<file path="src/rtl/nibble_serial_addsub_pkg.sv">
// rtl/nibble_serial_addsub_pkg.sv - shared types and constants for the nibble-serial add/sub controller
package nibble_serial_addsub_pkg;

    typedef enum logic [1:0] {
        IDLE = 2'd0,
        RUN  = 2'd1,
        DONE = 2'd2
    } state_t;

    localparam logic OP_ADD = 1'b0;
    localparam logic OP_SUB = 1'b1;

    localparam int NIB_W = 4;

endpackage

</file>
<file path="src/rtl/nibble_serial_addsub_slice.sv">
// rtl/nibble_serial_addsub_slice.sv - combinational 4-bit add/sub slice with carry in/out
module nibble_addsub_slice
    import nibble_serial_addsub_pkg::*;
(
    input  logic [NIB_W-1:0] a,
    input  logic [NIB_W-1:0] b,
    input  logic             ctrl,
    input  logic             cin,
    output logic [NIB_W-1:0] s,
    output logic             cout
);

    logic [NIB_W-1:0] b_eff;

    assign b_eff     = (ctrl == OP_SUB) ? ~b : b;
    assign {cout, s} = {1'b0, a} + {1'b0, b_eff} + {{NIB_W{1'b0}}, cin};

endmodule

</file>
<file path="src/rtl/nibble_serial_addsub.sv">
// rtl/nibble_serial_addsub.sv - multi-cycle W-bit add/sub sequencing one nibble slice LSB-first
module nibble_serial_addsub
    import nibble_serial_addsub_pkg::*;
#(
    parameter int NIBBLES = 4
) (
    input  logic                     clk,
    input  logic                     rst,
    input  logic                     start,
    input  logic                     op,
    input  logic [NIB_W*NIBBLES-1:0] a,
    input  logic [NIB_W*NIBBLES-1:0] b,
    output logic                     ready,
    output logic                     busy,
    output logic                     done,
    output logic [NIB_W*NIBBLES-1:0] result,
    output logic                     cout,
    output logic                     overflow
);

    localparam int W  = NIB_W * NIBBLES;
    localparam int IW = (NIBBLES > 1) ? $clog2(NIBBLES) : 1;

    state_t         state;
    logic [W-1:0]   a_q;
    logic [W-1:0]   b_q;
    logic           op_q;
    logic [IW-1:0]  idx;
    logic           c;

    logic [W-1:0]     a_sh;
    logic [W-1:0]     b_sh;
    logic [NIB_W-1:0] a_nib;
    logic [NIB_W-1:0] b_nib;
    logic [NIB_W-1:0] s;
    logic             co;
    logic             last;
    logic             b_top_eff;

    // Current nibble is brought down to bit 0 so the slice sees a fixed 4-bit window
    assign a_sh      = a_q >> {idx, 2'b00};
    assign b_sh      = b_q >> {idx, 2'b00};
    assign a_nib     = a_sh[NIB_W-1:0];
    assign b_nib     = b_sh[NIB_W-1:0];
    assign last      = (idx == IW'(NIBBLES - 1));
    assign b_top_eff = (op_q == OP_SUB) ? ~b_nib[NIB_W-1] : b_nib[NIB_W-1];

    nibble_addsub_slice u_slice (
        .a    (a_nib),
        .b    (b_nib),
        .ctrl (op_q),
        .cin  (c),
        .s    (s),
        .cout (co)
    );

    always_ff @(posedge clk or posedge rst) begin
        if (rst) begin
            state    <= IDLE;
            a_q      <= '0;
            b_q      <= '0;
            op_q     <= OP_ADD;
            idx      <= '0;
            c        <= 1'b0;
            ready    <= 1'b1;
            busy     <= 1'b0;
            done     <= 1'b0;
            result   <= '0;
            cout     <= 1'b0;
            overflow <= 1'b0;
        end else begin
            case (state)
                IDLE: begin
                    if (start) begin
                        a_q   <= a;
                        b_q   <= b;
                        op_q  <= op;
                        idx   <= '0;
                        // Seeding the carry with op supplies the +1 of a + ~b + 1
                        c     <= op;
                        state <= RUN;
                        ready <= 1'b0;
                        busy  <= 1'b1;
                    end
                end
                RUN: begin
                    for (int i = 0; i < NIBBLES; i++) begin
                        if (idx == IW'(i)) begin
                            result[NIB_W*i +: NIB_W] <= s;
                        end
                    end
                    c   <= co;
                    idx <= idx + 1'b1;
                    if (last) begin
                        cout     <= co;
                        overflow <= (a_nib[NIB_W-1] == b_top_eff) && (s[NIB_W-1] != a_nib[NIB_W-1]);
                        state    <= DONE;
                        busy     <= 1'b0;
                        done     <= 1'b1;
                    end
                end
                DONE: begin
                    done  <= 1'b0;
                    ready <= 1'b1;
                    state <= IDLE;
                end
                default: begin
                    state <= IDLE;
                    ready <= 1'b1;
                    busy  <= 1'b0;
                    done  <= 1'b0;
                end
            endcase
        end
    end

endmodule
</file>
<file path="config.mk">
export PLATFORM = ihp-sg13g2
export DESIGN_NAME = nibble_serial_addsub
export DESIGN_NICKNAME = d
export VERILOG_FILES = /design/src/rtl/nibble_serial_addsub_pkg.sv /design/src/rtl/nibble_serial_addsub_slice.sv /design/src/rtl/nibble_serial_addsub.sv
export SDC_FILE = /design/constraint.sdc
export NUM_CORES = 1
export LEC_CHECK = 0
export BUFFER_PORTS_ARGS = -buffer_cell sg13g2_buf_2
export CORE_MARGIN = 25
export CORE_UTILIZATION = 35
export CTS_CLUSTER_SIZE = 7
export DETAILED_ROUTE_END_ITERATION = 6
export PLACE_DENSITY = 0.66
export SETUP_SLACK_MARGIN = 0.3
export SYNTH_ARGS = -nofsm -noshare
export SYNTH_HDL_FRONTEND = slang
export SYNTH_HIERARCHICAL = 1
export SYNTH_SLANG_ARGS = --single-unit
</file>
<file path="constraint.sdc">
create_clock -name clk -period 2.4 [get_ports clk]
set_clock_uncertainty 0.05 [all_clocks]
set_input_delay 0.72 -clock clk [delete_from_list [all_inputs] [get_ports clk]]
set_output_delay 0.72 -clock clk [all_outputs]
set_load 0.1 [all_outputs]
</file>
==> reports/metrics.csv, run 1 <==
metric,value,unit
n_tap_cell,0,
multiInputGateArea,0.00199,mm²
io_buffers,56,
clk_latency,330,ps
wl,8980,µm
synth_top_area_cell,dfrbpq_1,
clock_sinks,59,
finalCritPeriodShare,78.9,%
boundaryPins,57,
ys_seq_elements,59,
clk_pin_slew_worst_paths,30,ps
final_nets,334,
finalSetupTns,0,ps
die-area,0.0292,mm²
grt_pass1_vias,2011,
route.vias.total,1804,
startpoint_type,flop,
core_area,0.0141,mm²
drc_errors,0,
antenna_found_initial,0,
hold_buffers,0,
setup_slack,507,ps
ctsHtreeMaxLevel,4,
ff_latch_area,0.00289,mm²
syn2layout_area_growth,18.0,%
initial_utilization,36.4,%
cp.required,2560,ps
min_period,1890,ps
grt_max_degree,17,
synth_cell_types,28,
synthTopCellsByArea,"dfrbpq_1 56%, mux2_1 19%, mux4_1 6.0%, buf_8 2.3%, xnor2_1 2.3%",
grt_first_pass_wirelength,13700,µm
nFillCells,843,
routabilityCongestion,0.513,
ys_seq_area_share,56.5,%
drtAntennaViolNets,0,
critPathMaxFanout,7,
final_cell_mix,"59 x buf_2, 57 x dfrbpq_1, 53 x mux2_1",
critPathKind,flop to flop,
cts_inserted_buffers,17,
rsz0062_at_grt,no,
end_kind,flop,
setup_viol,0,
dp_slack,285,ps
hold_path.class,flop to flop,
cp.arrival,2050,ps
die_y,171,µm
synth_top_cell_area_share,56.5,%
drv_fanout,1,
syn_avg_cell_area,24.7,µm²
grt-ovfl-total,0,
syn_area,0.00512,mm²
diodes,0,
drive_gt1_share,27.2,%
run_status,finished with violations,
rows,31,
cts_tree,built,
hold_ws,254,ps
first_iter_violations,68,
final_hold_viol_count,0,
die-width,171,µm
root_buffer,buf_4,
wl_per_cell,29.8,µm
viasPerCell,5.99,
maxSlewHeadroom,88.2,%
drv_slew,0,
cts_buffer_depth,2,
tightest_slew,297,ps
final_common_cell,buf_2,
place_hpwl,7070,µm
maxCapViolCount,0,
dr.pass1.iters,4,
failed_checks,max-fanout violations,
ys_warn_count,4,
track_usage,4.39,%
max_freq,528,MHz
synth_cells,207,
syn_nets,243,
state kept, by name, indices dropped and copies added, names as in the netlist:
signal	count
c	1
done	1
state	2
idx	2
op_q	1
overflow	1
busy	1
a_q	16
cout	1
b_q	16
result	16
ready	1
path summary, 6_finish.rpt:
check | startpoint | endpoint | slack (ps) | cells after the start
setup / recovery | idx[0] | overflow | 510 | 10
setup reg to reg | idx[0] | overflow | 510 | 10
hold reg to reg | ready | ready | 250 | 2
min in group asynchronous | rst | a_q[4] | 710 | 2
hold / removal | ready | ready | 250 | 2
max in group asynchronous | rst | result[2] | 1130 | 4
worst max-delay path, cell delays in order (launching register included):
cell and delay (ps):
dfrbpq_2 270, mux4_1 320, a21oi_1 100, a22oi_1 70, o21ai_1 220, mux2_1 160, nand3b_1 90, xnor2_1 180
nand2b_1 120, mux2_1 130, a21oi_2 60
routing by layer:
metal,global-route usage [%],routed length (µm),up-vias
Metal3,7.66,4240,23
Metal5,0,0,-
Metal2,10.1,4650,797
Metal4,0,86,0
Metal1,-,-,984
metrics by stage:
step | area, µm² | util, % | std cells
floorplan | 5120 | - | 207
global placement | 5580 | 39.7 | 274
detailed placement | 5580 | 39.7 | 274
CTS | 6010 | 42.8 | 298
global route | 6040 | 43.0 | 301
finish | 6040 | 43.0 | 301
synthesized netlist by cell type (all sizes together):
master / n
dfrbpq: 59
mux2: 53
buf: 9
o21ai: 9
inv: 8
mux4: 8
nand2: 8
xnor2: 8
a21oi: 7
nand2b: 5
a21o: 4
and2: 4
nand3: 4
nor2: 4
nor2b: 4
xor2: 4
a22oi: 3
nor3: 3
and3: 1
nand3b: 1
or2: 1
logic make-up (layout without fill, tap and decap cells):
logic type                after synthesis  after routing  synth area share, %
AOI/OAI and AO/OA                      23             23                 4.57
and+or+nand+nor                        35             35                 6.13
buffers and inverters                  17            111                 4.65
muxes                                  61             61                 24.8
xor gates and xnor gates               12             12                 3.40
DFF                                    59             59                 56.5
final cells by class:
| cell class | instances | share of cell area, % |
|---|---|---|
| inverters | 8 | 0.721 |
| multi-input cells | 131 | 32.9 |
| flip-flops and latches | 59 | 47.9 |
| repair buffers | 81 | 11.5 |
| clock buffers | 17 | 6.49 |
| clock inverters | 5 | 0.451 |
repair_timing:
| action | in CTS | in global routing |
|---|---|---|
| pin swaps | 1 | 0 |
| setup endpoints to repair | 1 | 1 |
| setup buffers | 2 | 3 |
| resized for setup | 0 | 2 |
Power of run 1 is left out: the tool's default activity adds up to more than one toggle a clock period on the data nets, which glitch-free logic cannot reach.
==> run 2, diff against run 1 <==
==> constraint.sdc (replaced) <==
create_clock -name clk -period 1.83 [get_ports clk]
set_clock_uncertainty 0.05 [all_clocks]
set_input_delay 0.549 -clock clk [delete_from_list [all_inputs] [get_ports clk]]
set_output_delay 0.549 -clock clk [all_outputs]
set_load 0.1 [all_outputs]
==> reports/metrics.csv, run 2 (same netlist as run 1, synthesis figures left out) <==
metric,value,unit
run_status,finished with violations,
failed_checks,max-fanout violations,
initial_utilization,36.4,%
maxSlewHeadroom,88.5,%
grt_first_pass_wirelength,13800,µm
final_nets,343,
clk_pin_slew_worst_paths,30,ps
cts_tree,built,
max_freq,568,MHz
hold_path.class,flop to flop,
drv_fanout,1,
drc_errors,0,
cp.required,1990,ps
track_usage,4.45,%
cts_buffer_depth,2,
final_cell_mix,"64 x buf_2, 58 x dfrbpq_1, 53 x mux2_1",
nFillCells,824,
wl,9040,µm
io_buffers,56,
largestRegisters,"a_q: 16 flops, b_q: 16 flops, result: 16 flops",
die-area,0.0292,mm²
routabilityCongestion,0.508,
clock_sinks,59,
critPathKind,flop to flop,
viasPerCell,5.88,
first_iter_violations,80,
boundaryPins,57,
wl_per_cell,29.1,µm
grt_max_degree,17,
rows,31,
syn2layout_area_growth,20.4,%
setup_viol,0,
cts_inserted_buffers,17,
place_area,0.00566,mm²
drv_slew,0,
n_tap_cell,0,
place_hpwl,7050,µm
hold_ws,257,ps
ctsHtreeMaxLevel,4,
core_area,0.0141,mm²
grt_pass1_vias,2035,
startpoint_type,flop,
clk_latency,330,ps
grt-ovfl-total,0,
tightest_slew,289,ps
finalCritPeriodShare,96.2,%
end_kind,flop,
root_buffer,buf_4,
final_hold_viol_count,0,
rsz0062_at_grt,yes,
route.vias.total,1822,
die_y,171,µm
final_common_cell,buf_2,
critPathMaxFanout,7,
die-width,171,µm
design_area,0.00616,mm²
dr.pass1.iters,4,
antenna_found_initial,0,
drive_gt1_share,29.4,%
min_period,1760,ps
diodes,0,
cp.arrival,1920,ps
drtAntennaViolNets,0,
maxCapViolCount,0,
## run 2: routing by layer
layer / track usage (%) / up-vias / routed length, µm
Metal5: 0 / - / 0
Metal2: 10.9 / 810 / 4890
Metal3: 7.25 / 14 / 4100
Metal4: 0 / 0 / 44
Metal1: - / 998 / -
## run 2: area by class of cell
| type | count | area, µm² | share of cell area, % |
|---|---|---|---|
| clock inverters | 5 | 27.2 | 0.442 |
| inverters | 8 | 45.4 | 0.737 |
| multi-input cells | 131 | 2000 | 32.5 |
| flip-flops and latches | 59 | 2890 | 47.0 |
| repair buffers | 90 | 802 | 13.0 |
| clock buffers | 17 | 392 | 6.36 |
## run 2: worst max-delay path, stage by stage (launching register included)
cell      delay (ps)
dfrbpq_2         260
mux4_1           300
a21oi_1          100
a22oi_1           90
o21ai_1          170
buf_2            140
buf_2             90
nand2_2           60
a21o_1           120
and3_1            90
a22oi_1           90
o21ai_1           80
## run 2: path summary, 6_finish.rpt
path / start / to / slack, ps / cells past startpoint
setup reg to reg: idx[0] / c / 70 / 11
min in group asynchronous: rst / busy / 420 / 2
setup / recovery: idx[0] / c / 70 / 11
hold / removal: ready / ready / 260 / 2
hold reg to reg: ready / ready / 260 / 2
max in group asynchronous: rst / b_q[9] / 780 / 5
## run 2: what timing repair did
item | in CTS | in global routing
setup buffers | 6 | 2
pin swaps | 3 | 2
endpoints found under the setup margin | 15 | 15
gates resized for setup | 4 | 1
hold buffers | 0 | 0
gates cloned | 0 | 0
endpoints found under the hold margin | 0 | 0
## run 2: stage by stage
stage / std cells / utilization, % / setup TNS [ps] / setup WS [ps]
finish: 310 / 43.8 / 0 / 69.5
global route: 310 / 43.8 / -134 / -45.7
CTS: 308 / 43.6 / 0 / 60.9
detailed placement: 280 / 40.3 / -226 / -73.9
global placement: 279 / 40.2 / 0 / 27.1
floorplan: 207 / - / -44.7 / -44.7
Power of run 2 is left out for the same reason.
==> run 3, diff against run 2 <==
--- a/config.mk
+++ b/config.mk
@@ -7,10 +7,10 @@
 export LEC_CHECK = 0
 export BUFFER_PORTS_ARGS = -buffer_cell sg13g2_buf_2
 export CORE_MARGIN = 25
-export CORE_UTILIZATION = 35
+export CORE_UTILIZATION = 55
 export CTS_CLUSTER_SIZE = 7
 export DETAILED_ROUTE_END_ITERATION = 6
-export PLACE_DENSITY = 0.66
+export PLACE_DENSITY = 0.92
 export SETUP_SLACK_MARGIN = 0.3
 export SYNTH_ARGS = -nofsm -noshare
 export SYNTH_HDL_FRONTEND = slang
==> reports/metrics.csv, run 3 (same netlist as run 1, synthesis figures left out) <==
metric,value,unit
antenna_found_initial,0,
final_nets,346,
rsz0062_at_grt,yes,
timing.rr.start,idx[0],
startpoint_type,flop,
die-width,146,µm
final_cell_mix,"63 x buf_2, 58 x dfrbpq_1, 53 x mux2_1",
tightest_slew,280,ps
ff_latch_area,0.00289,mm²
grt_first_pass_wirelength,13500,µm
endpoint,overflow,
initial_utilization,56.4,%
drive_gt1_share,29.4,%
drtAntennaViolNets,0,
grt_pass1_vias,2015,
nFillCells,396,
wl_per_cell,28.8,µm
critPathMaxFanout,7,
syn2layout_area_growth,20.7,%
first_iter_violations,109,
cp.arrival,1950,ps
final_common_cell,buf_2,
core_area,0.00907,mm²
viasPerCell,5.99,
clk_pin_slew_worst_paths,30,ps
largestRegisters,"a_q: 16 flops, b_q: 16 flops, result: 16 flops",
critPathKind,flop to flop,
cts_tree,built,
diodes,0,
track_usage,5.90,%
finalCritPeriodShare,97.9,%
wl,9020,µm
end_kind,flop,
finalSetupTns,0,ps
dr.pass1.iters,4,
drv_fanout,1,
routabilityCongestion,0.517,
maxCapViolCount,0,
die-area,0.0214,mm²
grt-ovfl-total,0,
root_buffer,buf_4,
reg2reg_setup_slack,40,ps
cp.required,1990,ps
die_y,146,µm
boundaryPins,57,
setup_viol,0,
hold_path.class,flop to flop,
drv_slew,0,
drc_errors,0,
clk_latency,330,ps
clock_sinks,59,
maxSlewHeadroom,88.8,%
run_status,finished with violations,
n_tap_cell,0,
failed_checks,max-fanout violations,
max_freq,558,MHz
route.vias.total,1876,
place_hpwl,6900,µm
hold_buffers,0,
cts_inserted_buffers,17,
cts_buffer_depth,2,
worst_r2r_endpoint,overflow,
final_hold_viol_count,0,
multiInputGateArea,0.00201,mm²
crit_start,idx[0],
ctsHtreeMaxLevel,4,
io_buffers,56,
reg2reg_depth,11,
min_period,1790,ps
grt_max_degree,17,
rows,25,
[run 3: changes by cell type in the layout (fill, tap and decap cells not counted)]
| cell | delta |
|---|---|
| nor3_2 | -1 |
| buf_2 | -1 |
| a21oi_1 | -4 |
| buf_1 | +5 |
| a21oi_2 | +4 |
| nor3_1 | +1 |
| buf_8 | -1 |
[run 3: stage by stage]
stage	area, µm²	utilization, %	hold slack, ps	std cells	setup slack [ps]
2_1_floorplan	5140	-	249	207	-44.7
3_3_place_gp	5640	62.2	241	282	41.1
3_5_place_dp	5640	62.2	244	282	-57.9
4_1_cts	6110	67.4	253	310	74.9
5_1_grt	6180	68.1	270	313	-81.6
6_report	6180	68.1	249	313	38.8
[run 3: timing repair]
item | CTS | global route
gates resized for setup | 3 | 9
pin swaps | 4 | 6
setup endpoints to repair | 15 | 14
endpoints found under the hold margin | 0 | 0
setup buffers | 6 | 3
[run 3: worst min path at each step]
stage	start	endpoint	slack [ps]	cells after the start
floorplan	a_q[4]	a_q[4]	250	1
global placement	ready	ready	240	2
detailed placement	ready	ready	240	2
CTS	ready	ready	250	2
global route	ready	ready	270	2
finish	ready	ready	250	2
[run 3: final cells by class]
cell class	count	area share, %
Clock buffer	17	6.35
Clock inverter	5	0.441
Inverter	8	0.734
Multi-Input combinational cell	131	32.6
Sequential cell	59	46.8
Timing Repair Buffer	93	13.0
[run 3: layer usage]
layer / share of wire [%] / global-route usage (%) / vias to the layer above / routed length, µm
Metal1: - / - / 1001 / -
Metal2: 53 / 14.7 / 846 / 4770
Metal3: 45 / 9.43 / 27 / 4050
Metal4: 2.2 / 0.0641 / 2 / 194
Metal5: 0.022 / 0 / - / 2
[run 3: worst max-delay path, cell delays in order, from the launching register on]
cell and delay, ps:
dfrbpq_2 260, mux4_1 310, nor3_1 180, a21oi_2 60, o21ai_1 90, buf_1 130
nand3_1 110, nand3b_1 90, xnor2_1 100, nand2b_1 100, mux2_1 130, a21oi_2 70
Power of run 3 is left out for the same reason.
